## src/rtl/wb_pkg.sv

```systemverilog
// Shared types and constants for the writeback-port arbiter slice.
package wb_pkg;

  localparam int XLEN       = 32;
  localparam int REG_ADDR_W = 5;
  localparam int NUM_REGS   = 1 << REG_ADDR_W;

  // One queued MDU result; killed marks a result overwritten by a younger pipe write.
  typedef struct packed {
    logic [XLEN-1:0]       data;
    logic [REG_ADDR_W-1:0] rd;
    logic                  killed;
  } wb_entry_t;

  // One-hot register mask for a destination index.
  function automatic logic [NUM_REGS-1:0] rdOnehot(input logic [REG_ADDR_W-1:0] rd);
    return NUM_REGS'(1) << rd;
  endfunction

endpackage

```

## src/rtl/wb_result_fifo.sv

```systemverilog
// Small FIFO of MDU results with a per-entry destination-match kill port.
module wb_result_fifo
  import wb_pkg::*;
#(
  parameter int DEPTH = 2
) (
  input  logic                         clk,
  input  logic                         reset,
  input  logic                         push_i,
  input  wb_entry_t                    pushEntry_i,
  input  logic                         pop_i,
  input  logic                         kill_i,
  input  logic [REG_ADDR_W-1:0]        killRd_i,
  output wb_entry_t                    head_o,
  output logic                         full_o,
  output logic                         empty_o,
  output wb_entry_t [DEPTH-1:0]        entries_o,
  output logic      [DEPTH-1:0]        valid_o
);

  localparam int IDX_W = $clog2(DEPTH);
  localparam int PTR_W = IDX_W + 1;

  wb_entry_t [DEPTH-1:0] mem_q;
  logic      [DEPTH-1:0] valid_q;
  logic      [PTR_W-1:0] wrPtr_q;
  logic      [PTR_W-1:0] rdPtr_q;
  logic      [IDX_W-1:0] wrIdx;
  logic      [IDX_W-1:0] rdIdx;

  assign wrIdx     = wrPtr_q[IDX_W-1:0];
  assign rdIdx     = rdPtr_q[IDX_W-1:0];
  assign empty_o   = (wrPtr_q == rdPtr_q);
  assign full_o    = (wrPtr_q[PTR_W-1] != rdPtr_q[PTR_W-1]) &&
                     (wrPtr_q[IDX_W-1:0] == rdPtr_q[IDX_W-1:0]);
  assign head_o    = mem_q[rdIdx];
  assign entries_o = mem_q;
  assign valid_o   = valid_q;

  // Pointer/valid bookkeeping plus kill marking; a push never targets a live slot.
  always_ff @(posedge clk) begin
    if (!reset) begin
      wrPtr_q <= '0;
      rdPtr_q <= '0;
      valid_q <= '0;
    end else begin
      if (push_i) begin
        mem_q[wrIdx]   <= pushEntry_i;
        valid_q[wrIdx] <= 1'b1;
        wrPtr_q        <= wrPtr_q + PTR_W'(1);
      end
      if (pop_i) begin
        valid_q[rdIdx] <= 1'b0;
        rdPtr_q        <= rdPtr_q + PTR_W'(1);
      end
      if (kill_i) begin
        for (int i = 0; i < DEPTH; i++) begin
          if (valid_q[i] && (mem_q[i].rd == killRd_i)) begin
            mem_q[i].killed <= 1'b1;
          end
        end
      end
    end
  end

endmodule

```

## src/rtl/wb_port_arbiter.sv

```systemverilog
// Shares the register-file write port between the pipeline writeback stage and
// buffered MDU results, with a starvation stall so buffered results always drain.
module wb_port_arbiter
  import wb_pkg::*;
#(
  parameter int DEPTH        = 2,
  parameter int STARVE_LIMIT = 4
) (
  input  logic                  clk,
  input  logic                  reset,
  input  logic [XLEN-1:0]       pipe_data,
  input  logic [REG_ADDR_W-1:0] pipe_rd,
  input  logic                  pipe_write_enable,
  input  logic                  mdu_valid,
  input  logic [XLEN-1:0]       mdu_data,
  input  logic [REG_ADDR_W-1:0] mdu_rd,
  output logic                  mdu_ready,
  output logic                  stall_pipe,
  output logic [XLEN-1:0]       out_data,
  output logic [REG_ADDR_W-1:0] out_rd,
  output logic                  out_write_enable,
  output logic [NUM_REGS-1:0]   pending_rd_mask
);

  localparam int CNT_W = $clog2(STARVE_LIMIT + 1);
  localparam logic [CNT_W-1:0] LIMIT_V = CNT_W'(STARVE_LIMIT);

  logic                  fifoFull;
  logic                  fifoEmpty;
  wb_entry_t             head;
  wb_entry_t             pushEntry;
  wb_entry_t [DEPTH-1:0] entries;
  logic      [DEPTH-1:0] entryValid;

  logic pipeLive;
  logic headLive;
  logic grantPipe;
  logic grantHead;
  logic popHead;
  logic pushAccept;

  logic [CNT_W-1:0] starveCnt_q;
  logic [CNT_W-1:0] starveCnt_d;
  logic             stallPipe_q;
  logic             stallPipe_d;

  // A pipe write to x0 or during a forced stall never competes for the port.
  assign mdu_ready  = reset && !fifoFull;
  assign pipeLive   = reset && pipe_write_enable && (pipe_rd != '0) && !stallPipe_q;
  assign headLive   = reset && !fifoEmpty && !head.killed;
  assign grantPipe  = pipeLive;
  assign grantHead  = !pipeLive && headLive;
  assign popHead    = grantHead || (reset && !fifoEmpty && head.killed);
  assign pushAccept = mdu_valid && mdu_ready && (mdu_rd != '0);
  assign stall_pipe = stallPipe_q;

  assign pushEntry.data   = mdu_data;
  assign pushEntry.rd     = mdu_rd;
  assign pushEntry.killed = grantPipe && (mdu_rd == pipe_rd);

  wb_result_fifo #(.DEPTH(DEPTH)) u_fifo (
    .clk         (clk),
    .reset       (reset),
    .push_i      (pushAccept),
    .pushEntry_i (pushEntry),
    .pop_i       (popHead),
    .kill_i      (grantPipe),
    .killRd_i    (pipe_rd),
    .head_o      (head),
    .full_o      (fifoFull),
    .empty_o     (fifoEmpty),
    .entries_o   (entries),
    .valid_o     (entryValid)
  );

  // Register-file write mux: pipe passthrough has priority over the buffer head.
  always_comb begin
    out_write_enable = grantPipe || grantHead;
    out_data         = pipe_data;
    out_rd           = pipe_rd;
    if (grantHead) begin
      out_data = head.data;
      out_rd   = head.rd;
    end
  end

  // Count blocked cycles of a live head; hitting the limit schedules a one-cycle stall.
  always_comb begin
    starveCnt_d = starveCnt_q;
    stallPipe_d = 1'b0;
    if (!headLive || grantHead) begin
      starveCnt_d = '0;
    end else if ((starveCnt_q + CNT_W'(1)) == LIMIT_V) begin
      starveCnt_d = '0;
      stallPipe_d = 1'b1;
    end else begin
      starveCnt_d = starveCnt_q + CNT_W'(1);
    end
  end

  // Starvation state registers.
  always_ff @(posedge clk) begin
    if (!reset) begin
      starveCnt_q <= '0;
      stallPipe_q <= 1'b0;
    end else begin
      starveCnt_q <= starveCnt_d;
      stallPipe_q <= stallPipe_d;
    end
  end

  // Pending-destination mask from stored, non-killed entries only.
  always_comb begin
    pending_rd_mask = '0;
    for (int i = 0; i < DEPTH; i++) begin
      if (entryValid[i] && !entries[i].killed) begin
        pending_rd_mask = pending_rd_mask | rdOnehot(entries[i].rd);
      end
    end
  end

endmodule

```

## config.mk

```make
export PLATFORM = asap7
export DESIGN_NAME = wb_port_arbiter
export DESIGN_NICKNAME = d
export VERILOG_FILES = /design/src/rtl/wb_pkg.sv /design/src/rtl/wb_result_fifo.sv /design/src/rtl/wb_port_arbiter.sv
export SDC_FILE = /design/constraint.sdc
export NUM_CORES = 1
export LEC_CHECK = 0
export ABC_AREA = 1
export BUFFER_PORTS_ARGS = -buffer_cell BUFx2_ASAP7_75t_R
export CAP_MARGIN = 20
export CORE_MARGIN = 2
export CORE_UTILIZATION = 59
export CORNER = BC
export CTS_CLUSTER_DIAMETER = 40
export DETAILED_ROUTE_END_ITERATION = 12
export PLACE_DENSITY = 0.88
export SYNTH_ARGS = -nofsm -noshare
export SYNTH_HDL_FRONTEND = slang
export SYNTH_SLANG_ARGS = --single-unit
```

## constraint.sdc

```tcl
# times in ps, capacitances in fF
create_clock -name clk -period 673 [get_ports clk]
set_input_delay 134.6 -clock clk [delete_from_list [all_inputs] [get_ports clk]]
set_output_delay 134.6 -clock clk [all_outputs]
set_load 2 [all_outputs]
```

==> impl_metrics.json, run 1 <==
{
  "status": "completed",
  "m3WireLength_um": 755,
  "ant_nets": 0,
  "drive_gt1_frac": 0.327,
  "endpoint_kind": "output pin",
  "wl_per_cell_um": 2.08,
  "syn_inst": 594,
  "die_h_um": 15.3,
  "yosysTopAreaCell": "DFFHQNx1",
  "hold_buffers": 0,
  "synthTopCellsByCount": "119 x NAND2x1, 119 x OAI21x1, 86 x DFFHQNx1, 41 x AO21x1, 39 x AND2x2",
  "pwr-share-comb": 0.358,
  "power_switching_w": 0.000287,
  "synth_area_um2": 75.3,
  "cts_setup_buffers": 0,
  "synth_nets": 672,
  "vias": 5708,
  "cp-start-kind": "input pin",
  "grtUsageTotal": 0.0852,
  "cpLargestDelayFamily": "simple AND/OR/NAND/NOR gates",
  "coreArea_um2": 124,
  "max_freq_mhz": 1980,
  "dieArea_um2": 234,
  "drt_iter0_markers": 140,
  "cts_tree": "done",
  "portBuffers": 149,
  "via_per_inst": 7.15,
  "synth_cell_types": 21,
  "grt_max_degree": 48,
  "reg2reg_depth": 6,
  "seqPwrFrac": 0.450,
  "num-nets-final": 789,
  "worst-path-buf-inv": 3,
  "yosysSeqAreaShare": 0.333,
  "hold_path_class": "flop to flop",
  "p_leak_nw": 54.1,
  "slew_headroom": 0.312,
  "clk_latency_ps": 48,
  "netlist.area_leader.share": 0.333,
  "arrival_ps": 369,
  "setup-tns-final_ps": 0,
  "wirelength_um": 1660,
  "cts_buffers": 9,
  "maxSlewViolCount": 0,
  "grt_pass1_wl_um": 2610,
  "tightest_slew_ps": 220,
  "min_from": "u_fifo.entries_o[31]$_DFFE_PP_",
  "clk_pin_slew_ps": 19,
  "ir_drop_uv": 4130,
  "numClockSinks": 86,
  "initial_utilization": 0.606,
  "first_global_vias": 5393,
  "min_path_cells": 1,
  "crit_chain": "BUFx2, AND3x1, OAI21x1, NAND2x2, BUFx6f, NAND2x1, OAI21x1, BUFx2",
  "post-place-cells": 782,
  "htree_levels": 3,
  "r2r-end": "u_fifo.entries_o[32]$_DFFE_PP_",
  "gp_congestion": 0.556,
  "power_density_mw_per_mm2": 9310,
  "netSwitchingFraction": 0.352,
  "dpl_worst_slack_ps": 174,
  "ys_ff_latch": 86,
  "yosysWarnings": 1,
  "fin_cells": 798,
  "drc": 0,
  "crit_path_start": "reset",
  "cts_resized": 0,
  "setup_violations": 0,
  "cp_slowest_stage_delay_ps": 60,
  "routedLengthm2_um": 580,
  "dr.pass1.iters": 4,
  "dp.final_hpwl_um": 1280,
  "crit_type": "input pin to output pin",
  "m4WireLength_um": 204,
  "rsz0062_at_grt": "false",
  "hold_end": "u_fifo.entries_o[31]$_DFFE_PP_",
  "clockBufferDepth": 2,
  "finalCriticalPeriod_ps": 504,
  "r2r_slack_ps": 321,
  "p_int_w": 0.000529,
  "cts_root_buf": "BUFx4",
  "p_total_w": 0.000816,
  "critPathMaxFanout": 28,
  "finalHoldViolations": 0,
  "drv_cap": 0,
  "fin_crit_sh": 0.749,
  "rows": 41,
  "worst_path_max_delay_cell": "NAND2x2",
  "fillCellCount": 633,
  "ys.flop_type": "DFFHQNx1",
  "fin_ws_ps": 169,
  "async_reset_ff_frac": 0,
  "worstPathRequired_ps": 538,
  "ys_top_cells_by_area": "DFFHQNx1 33%, OAI21x1 18%, NAND2x1 14%",
  "io_pins": 150,
  "overflow": 0,
  "clockPowerShare": 0.192,
  "r2r_start": "u_fifo.rdPtr_q[0]$_SDFFE_PN0P_",
  "skew_ps": 2.77,
  "n_antenna_cell": 0,
  "area_growth_pct": 16.4,
  "die_w_um": 15.3,
  "synth_area_per_cell_um2": 0.127
}
-- worst max path at each step --
| stage | end | cells after the start |
|---|---|---|
| finish | out_rd[0] | 8 |
| global route | out_rd[0] | 8 |
| CTS | out_data[29] | 8 |
| detailed placement | out_data[29] | 8 |
| global placement | out_data[25] | 8 |
| floorplan | out_data[0] | 8 |
-- area by class of cell --
cell class / instances / area, um2 / area share
multi-input combinational: 432 / 45.0 / 0.513
sequential: 86 / 25.1 / 0.286
timing repair buffer: 155 / 11.7 / 0.133
tap: 82 / 2.39 / 0.0273
clock buffer: 14 / 2.17 / 0.0248
inverter: 27 / 1.18 / 0.0135
clock inverter: 2 / 0.190 / 0.00216
-- stage by stage --
step                      utilization  instance area [um2]  hold slack, ps
final                           0.705                 87.7            33.9
after global routing            0.705                 87.7            35.1
after CTS                       0.705                 87.7            34.1
after detailed placement        0.686                 85.3            34.1
after global placement          0.684                 85.0            33.8
after floorplan                     -                 75.3            33.1
-- registers in the layout, summed over array words and instances, names as in the netlist --
register / cells
u_fifo.rdPtr_q: 2
stall_pipe: 1
u_fifo.wrPtr_q: 2
u_fifo.entries_o: 76
starveCnt_q: 3
u_fifo.valid_o: 2
-- power groups by stage --
stage / sequential (W) / clock (W) / combinational (W)
2_1_floorplan: 0.000349 / 0 / 0.000269
3_3_place_gp: 0.000372 / 0 / 0.000288
3_5_place_dp: 0.000375 / 0 / 0.000292
4_1_cts: 0.000367 / 0.000158 / 0.000293
5_1_grt: 0.000371 / 0.000162 / 0.000307
6_report: 0.000367 / 0.000157 / 0.000292
-- logic make-up after synthesis --
logic type	count (synthesis)	synth area share
buffers and inverters	76	0.0740
XOR/XNOR	19	0.0405
AND/OR/NAND/NOR	217	0.265
AO/OA/AOI/OAI	196	0.288
flip-flops	86	0.333
-- layer usage --
metal | up-vias | track usage | part of all wire
M3 | 414 | 0.165 | 0.46
M6 | 0 | 0 | 0
M5 | 0 | 0.0399 | 0.071
M7 | - | 0 | 0
M1 | 2261 | - | -
M4 | 98 | 0.0395 | 0.12
M2 | 2935 | 0.175 | 0.35
-- cells in the final DEF (no fill, tap or decap), types with 2 or more instances in the layout --
cell	count
NOR3x1	3
AOI21x1	4
BUFx2	151
AND2x2	39
AO32x1	32
NAND2x1	118
NOR2x1	13
XOR2x2	13
AND4x1	16
OR2x2	2
INVx1	27
BUFx24	2
AO21x1	41
AND3x1	17
OAI21x1	119
BUFx4	9
NAND3x1	5
NOR3x2	2
XNOR2x2	6
BUFx3	4
DFFHQNx1	86
Note: power is estimated with default switching activity, not from simulation.
==> run 2: changes to the inputs <==
Settings changed: ABC_AREA 1 to 0, CORE_UTILIZATION 59 to 49, PLACE_DENSITY 0.88 to 0.79.
Clock period 673 ps to 440 ps, I/O delays scaled along.
==> impl_metrics.json, run 2 <==
{
  "status": "completed",
  "rows": 43,
  "cts_resized": 0,
  "gp_congestion": 0.566,
  "coreArea_um2": 137,
  "portBuffers": 149,
  "final_cell_mix": "150 x BUFx2, 104 x AO21x1, 85 x DFFHQNx1",
  "maxSlewViolCount": 0,
  "cts_buffers": 9,
  "crit_top_cell": "AO21x1",
  "p_int_w": 0.000792,
  "netlist.area_leader.share": 0.364,
  "seqPwrFrac": 0.450,
  "m4WireLength_um": 249,
  "clk_latency_ps": 48,
  "finalCriticalPeriod_ps": 401,
  "grtUsageTotal": 0.0816,
  "reg2reg_depth": 6,
  "grt_max_degree": 55,
  "n_antenna_cell": 0,
  "io_pins": 150,
  "synth_most_common_cell": "AO21x1",
  "synth_nets": 643,
  "slew_headroom": 0.574,
  "first_global_vias": 5399,
  "critPathMaxFanout": 26,
  "crit_chain": "INVx2, AO21x1, NAND3x1, BUFx3, AO21x1, BUFx2",
  "syn_inst": 565,
  "netSwitchingFraction": 0.324,
  "via_per_inst": 7.39,
  "drv_cap": 0,
  "setup-tns-final_ps": 0,
  "cp.depth": 6,
  "dp.final_hpwl_um": 1280,
  "drt_iter0_markers": 179,
  "synth_area_um2": 68.8,
  "yosysTopAreaCell": "DFFHQNx1",
  "max_freq_mhz": 2500,
  "timing.hold.ws_ps": 38.4,
  "setup_violations": 0,
  "ant_nets": 0,
  "hold_path_class": "flop to flop",
  "cpLargestDelayFamily": "buffers and inverters",
  "m3WireLength_um": 765,
  "htree_levels": 3,
  "wl_per_cell_um": 2.24,
  "overflow": 0,
  "drive_gt1_frac": 0.397,
  "ys_top_cells_by_area": "DFFHQNx1 36%, AO21x1 13%, OA211x2 6.6%",
  "cp-start-kind": "flop",
  "vias": 5755,
  "cts_tree": "done",
  "worstPathRequired_ps": 352,
  "cts_setup_buffers": 0,
  "wirelength_um": 1740,
  "synthTopCellsByCount": "104 x AO21x1, 86 x DFFHQNx1, 49 x INVx1, 47 x AND3x1, 45 x NOR2x1",
  "area_growth_pct": 18.7,
  "cts_root_buf": "BUFx4",
  "fin_crit_sh": 0.911,
  "min_path_cells": 1,
  "mostFrequentLayoutCell": "BUFx2",
  "arrival_ps": 313,
  "yosysSeqAreaShare": 0.364,
  "yosysWarnings": 1,
  "die_h_um": 15.9,
  "clk_pin_slew_ps": 19,
  "routedLengthm2_um": 641,
  "finalHoldViolations": 0,
  "largest_register_ffs": 76,
  "synth_cell_types": 31,
  "p_leak_nw": 51.1,
  "num-nets-final": 766,
  "rsz0062_at_grt": "false",
  "grt_pass1_wl_um": 2670,
  "ys.flop_type": "DFFHQNx1",
  "clockPowerShare": 0.196,
  "r2r_slack_ps": 135,
  "pwr-share-comb": 0.354,
  "ir_drop_uv": 4610,
  "die_w_um": 15.9,
  "dr.pass1.iters": 4,
  "endpoint_kind": "output pin",
  "clockBufferDepth": 2,
  "initial_utilization": 0.504,
  "dieArea_um2": 251,
  "numClockSinks": 86,
  "cp_slowest_stage_delay_ps": 71,
  "power_density_mw_per_mm2": 14300,
  "ys_ff_latch": 86,
  "drc": 0,
  "hold_buffers": 0,
  "power_switching_w": 0.000380,
  "async_reset_ff_frac": 0,
  "worst-path-buf-inv": 3,
  "tightest_slew_ps": 136,
  "synth_area_per_cell_um2": 0.122,
  "skew_ps": 2.84,
  "worst_path_max_delay_cell": "DFFHQNx2",
  "crit_type": "flop to output pin"
}
-- run 2: cell types whose count changed after synthesis, moves of 30 or more --
cell / delta
OA211x2: +39
OAI21x1: -118
AND3x1: +30
NOR2x1: +32
AO21x1: +63
NAND2x1: -77
-- run 2: power groups by stage --
| stage | registers (W) | clock network [W] | logic (W) |
|---|---|---|---|
| floorplan | 0.000513 | 0 | 0.000367 |
| global placement | 0.000538 | 0 | 0.000407 |
| detailed placement | 0.000539 | 0 | 0.000412 |
| CTS | 0.000528 | 0.000230 | 0.000414 |
| global route | 0.000532 | 0.000239 | 0.000434 |
| finish | 0.000528 | 0.000229 | 0.000415 |
-- run 2: final cells by class --
class / count / area, um2
Clock buffer: 16 / 2.25
Fill cell: 764 / 55.0
Inverter: 50 / 2.20
Multi-Input combinational cell: 385 / 38.0
Sequential cell: 86 / 25.1
Tap cell: 86 / 2.51
Timing Repair Buffer: 156 / 11.6
-- run 2: cell families after synthesis --
family                 Yosys count  share of synthesized area
AO/OA/AOI/OAI                  199                      0.293
XOR/XNOR                        18                     0.0422
buffers and inverters           94                     0.0839
flip-flops                      86                      0.364
AND/OR/NAND/NOR                168                      0.217
-- run 2: worst paths after layout --
kind	end	from
worst max-delay path	out_data[28]	u_fifo.rdPtr_q[0]$_SDFFE_PN0P_
worst min register to register	stall_pipe$_SDFF_PP0_	starveCnt_q[2]$_SDFF_PP0_
worst max register to register	u_fifo.entries_o[68]$_DFFE_PP_	u_fifo.rdPtr_q[0]$_SDFFE_PN0P_
worst min-delay path	stall_pipe$_SDFF_PP0_	starveCnt_q[2]$_SDFF_PP0_
-- run 2: stage by stage --
step	util	total power (W)	area, um2	std cells	setup slack, ps
after CTS	0.598	0.00117	81.7	779	42.6
final	0.598	0.00117	81.7	779	39.3
after floorplan	-	0.000880	68.8	565	125
after global routing	0.598	0.00121	81.7	779	25.9
after detailed placement	0.581	0.000952	79.4	763	70.3
after global placement	0.581	0.000945	79.4	763	72.2
-- run 2: per-layer routing --
metal | share of wire | track usage | vias up
M7 | 0 | 0 | -
M6 | 0 | 0 | 0
M5 | 0.049 | 0.0266 | 0
M4 | 0.14 | 0.0474 | 80
M3 | 0.44 | 0.152 | 420
M2 | 0.37 | 0.175 | 3025
M1 | - | - | 2230
==> run 3: changes to the inputs <==
--- a/config.mk
+++ b/config.mk
@@ -10,9 +10,9 @@
 export CAP_MARGIN = 20
 export CORE_MARGIN = 2
-export CORE_UTILIZATION = 49
+export CORE_UTILIZATION = 35
 export CORNER = BC
 export CTS_CLUSTER_DIAMETER = 40
+export CTS_CLUSTER_SIZE = 10
 export DETAILED_ROUTE_END_ITERATION = 12
-export PLACE_DENSITY = 0.79
 export SYNTH_ARGS = -nofsm -noshare
 export SYNTH_HDL_FRONTEND = slang
==> constraint.sdc (replaced) <==
# times in ps, capacitances in fF
create_clock -name clk -period 440 [get_ports clk]
set_input_delay 22 -clock clk [delete_from_list [all_inputs] [get_ports clk]]
set_output_delay 22 -clock clk [all_outputs]
set_load 2 [all_outputs]
==> impl_metrics.json, run 3 (synthesis gave the netlist of run 2 again) <==
{
  "status": "completed",
  "io_pins": 150,
  "first_global_vias": 5702,
  "skew_ps": 3.20,
  "cts_buffers": 9,
  "final_cell_mix": "219 x BUFx2, 104 x AO21x1, 85 x DFFHQNx1",
  "area_growth_pct": 26.8,
  "maxSlewViolCount": 0,
  "finalCriticalPeriod_ps": 352,
  "coreArea_um2": 192,
  "grt_pass1_wl_um": 2990,
  "cts_tree": "done",
  "setup_violations": 0,
  "dieArea_um2": 325,
  "p_leak_nw": 54.2,
  "r2r_slack_ps": 150,
  "wl_per_cell_um": 2.24,
  "cts_root_buf": "BUFx4",
  "grt_max_degree": 71,
  "tightest_slew_ps": 125,
  "vias": 6039,
  "highest_layer": "M7",
  "drive_gt1_frac": 0.452,
  "wirelength_um": 1940,
  "n_antenna_cell": 0,
  "numClockSinks": 86,
  "r2r_start": "u_fifo.wrPtr_q[0]$_SDFFE_PN0P_",
  "dpl_worst_slack_ps": 132,
  "endpoint_kind": "output pin",
  "drt_iter0_markers": 194,
  "netSwitchingFraction": 0.329,
  "clk_latency_ps": 48,
  "timing.hold.ws_ps": 3.03,
  "m4WireLength_um": 266,
  "gp_congestion": 0.576,
  "mostFrequentLayoutCell": "BUFx2",
  "seqPwrFrac": 0.441,
  "pwr-share-comb": 0.366,
  "die_h_um": 18.0,
  "drv_cap": 0,
  "rsz0062_at_grt": "false",
  "grtUsageTotal": 0.0704,
  "min_from": "mdu_rd[3]",
  "crit_chain": "BUFx6f, INVx2, AO21x1, NAND3x1, BUFx3, AO21x1, BUFx2",
  "post-place-cells": 779,
  "portBuffers": 149,
  "clockBufferDepth": 2,
  "crit_top_cell": "AO21x1",
  "slew_headroom": 0.608,
  "routedLengthm2_um": 745,
  "p_int_w": 0.000797,
  "p_total_w": 0.00119,
  "fin_cells": 865,
  "power_switching_w": 0.000391,
  "drc": 0,
  "rows": 51,
  "fin_ws_ps": 88.0,
  "largest_register_ffs": 76,
  "worstPathRequired_ps": 418,
  "crit_path_start": "u_fifo.rdPtr_q[0]$_SDFFE_PN0P_",
  "cp_slowest_stage_delay_ps": 53,
  "ant_nets": 0,
  "cp-start-kind": "flop",
  "worst_path_max_delay_cell": "NAND3x1",
  "critPathMaxFanout": 70,
  "num-nets-final": 836,
  "m3WireLength_um": 821,
  "htree_levels": 3,
  "max_freq_mhz": 2840,
  "clockPowerShare": 0.193,
  "setup-tns-final_ps": 0,
  "via_per_inst": 6.98,
  "dr.pass1.iters": 4,
  "fillCellCount": 1035,
  "ir_drop_uv": 2840,
  "cts_resized": 0,
  "clk_pin_slew_ps": 21,
  "initial_utilization": 0.359,
  "fin_crit_sh": 0.800,
  "crit_type": "flop to output pin",
  "die_w_um": 18.0,
  "arrival_ps": 330,
  "dp.final_hpwl_um": 1390,
  "finalHoldViolations": 0,
  "power_density_mw_per_mm2": 13600,
  "overflow": 0,
  "hold_path_class": "input pin to flop"
}
## run 3: cell count changes in the layout (fill, tap and decap cells not counted)
cell,change
BUFx4f,-1
INVx3,+1
BUFx2,+69
INVx6,+1
## run 3: power groups by stage
stage / clock network (W) / logic (W) / registers (W)
2_1_floorplan: 0 / 0.000367 / 0.000513
3_3_place_gp: 0 / 0.000414 / 0.000535
3_5_place_dp: 0 / 0.000420 / 0.000536
4_1_cts: 0.000233 / 0.000435 / 0.000524
5_1_grt: 0.000241 / 0.000457 / 0.000529
6_report: 0.000230 / 0.000435 / 0.000524
## run 3: worst paths after layout
kind,end,cells past startpoint
worst max-delay path,out_data[27],7
worst min-delay path,u_fifo.entries_o[4]$_DFFE_PP_,3
worst max register to register,u_fifo.entries_o[25]$_DFFE_PP_,6
worst min register to register,stall_pipe$_SDFF_PP0_,1
## run 3: area by class of cell
cell class	instances	area [um2]	area share
tap	102	2.97	0.0341
multi-input combinational	385	38.0	0.435
clock inverter	2	0.190	0.00217
clock buffer	14	2.06	0.0236
inverter	50	2.20	0.0252
sequential	86	25.1	0.288
timing repair buffer	226	16.8	0.192
## run 3: critical path: cells and delay by family, from the launching register on
kind	cells	cell delay (ps)
simple gates	1	53
buf+inv	4	115
flops	1	48
compound gates	2	52
## run 3: per-layer routing
metal  GRT usage  vias to the layer above
M4        0.0373                       92
M2         0.157                     3097
M7      0.000873                        -
M6       0.00132                        2
M1             -                     2371
M5        0.0253                        3
M3         0.126                      474
## run 3: per-stage QoR
step	utilization	instance area, um2
after detailed placement	0.417	79.9
after floorplan	-	68.8
after CTS	0.455	87.3
after global placement	0.417	79.9
final	0.455	87.3
after global routing	0.455	87.3
## run 3: repair_timing
item | in CTS | in global routing
hold buffers | 70 | 0
setup buffers | 0 | 0
hold endpoints to repair | 77 | 0
endpoints found under the setup margin | 0 | 0
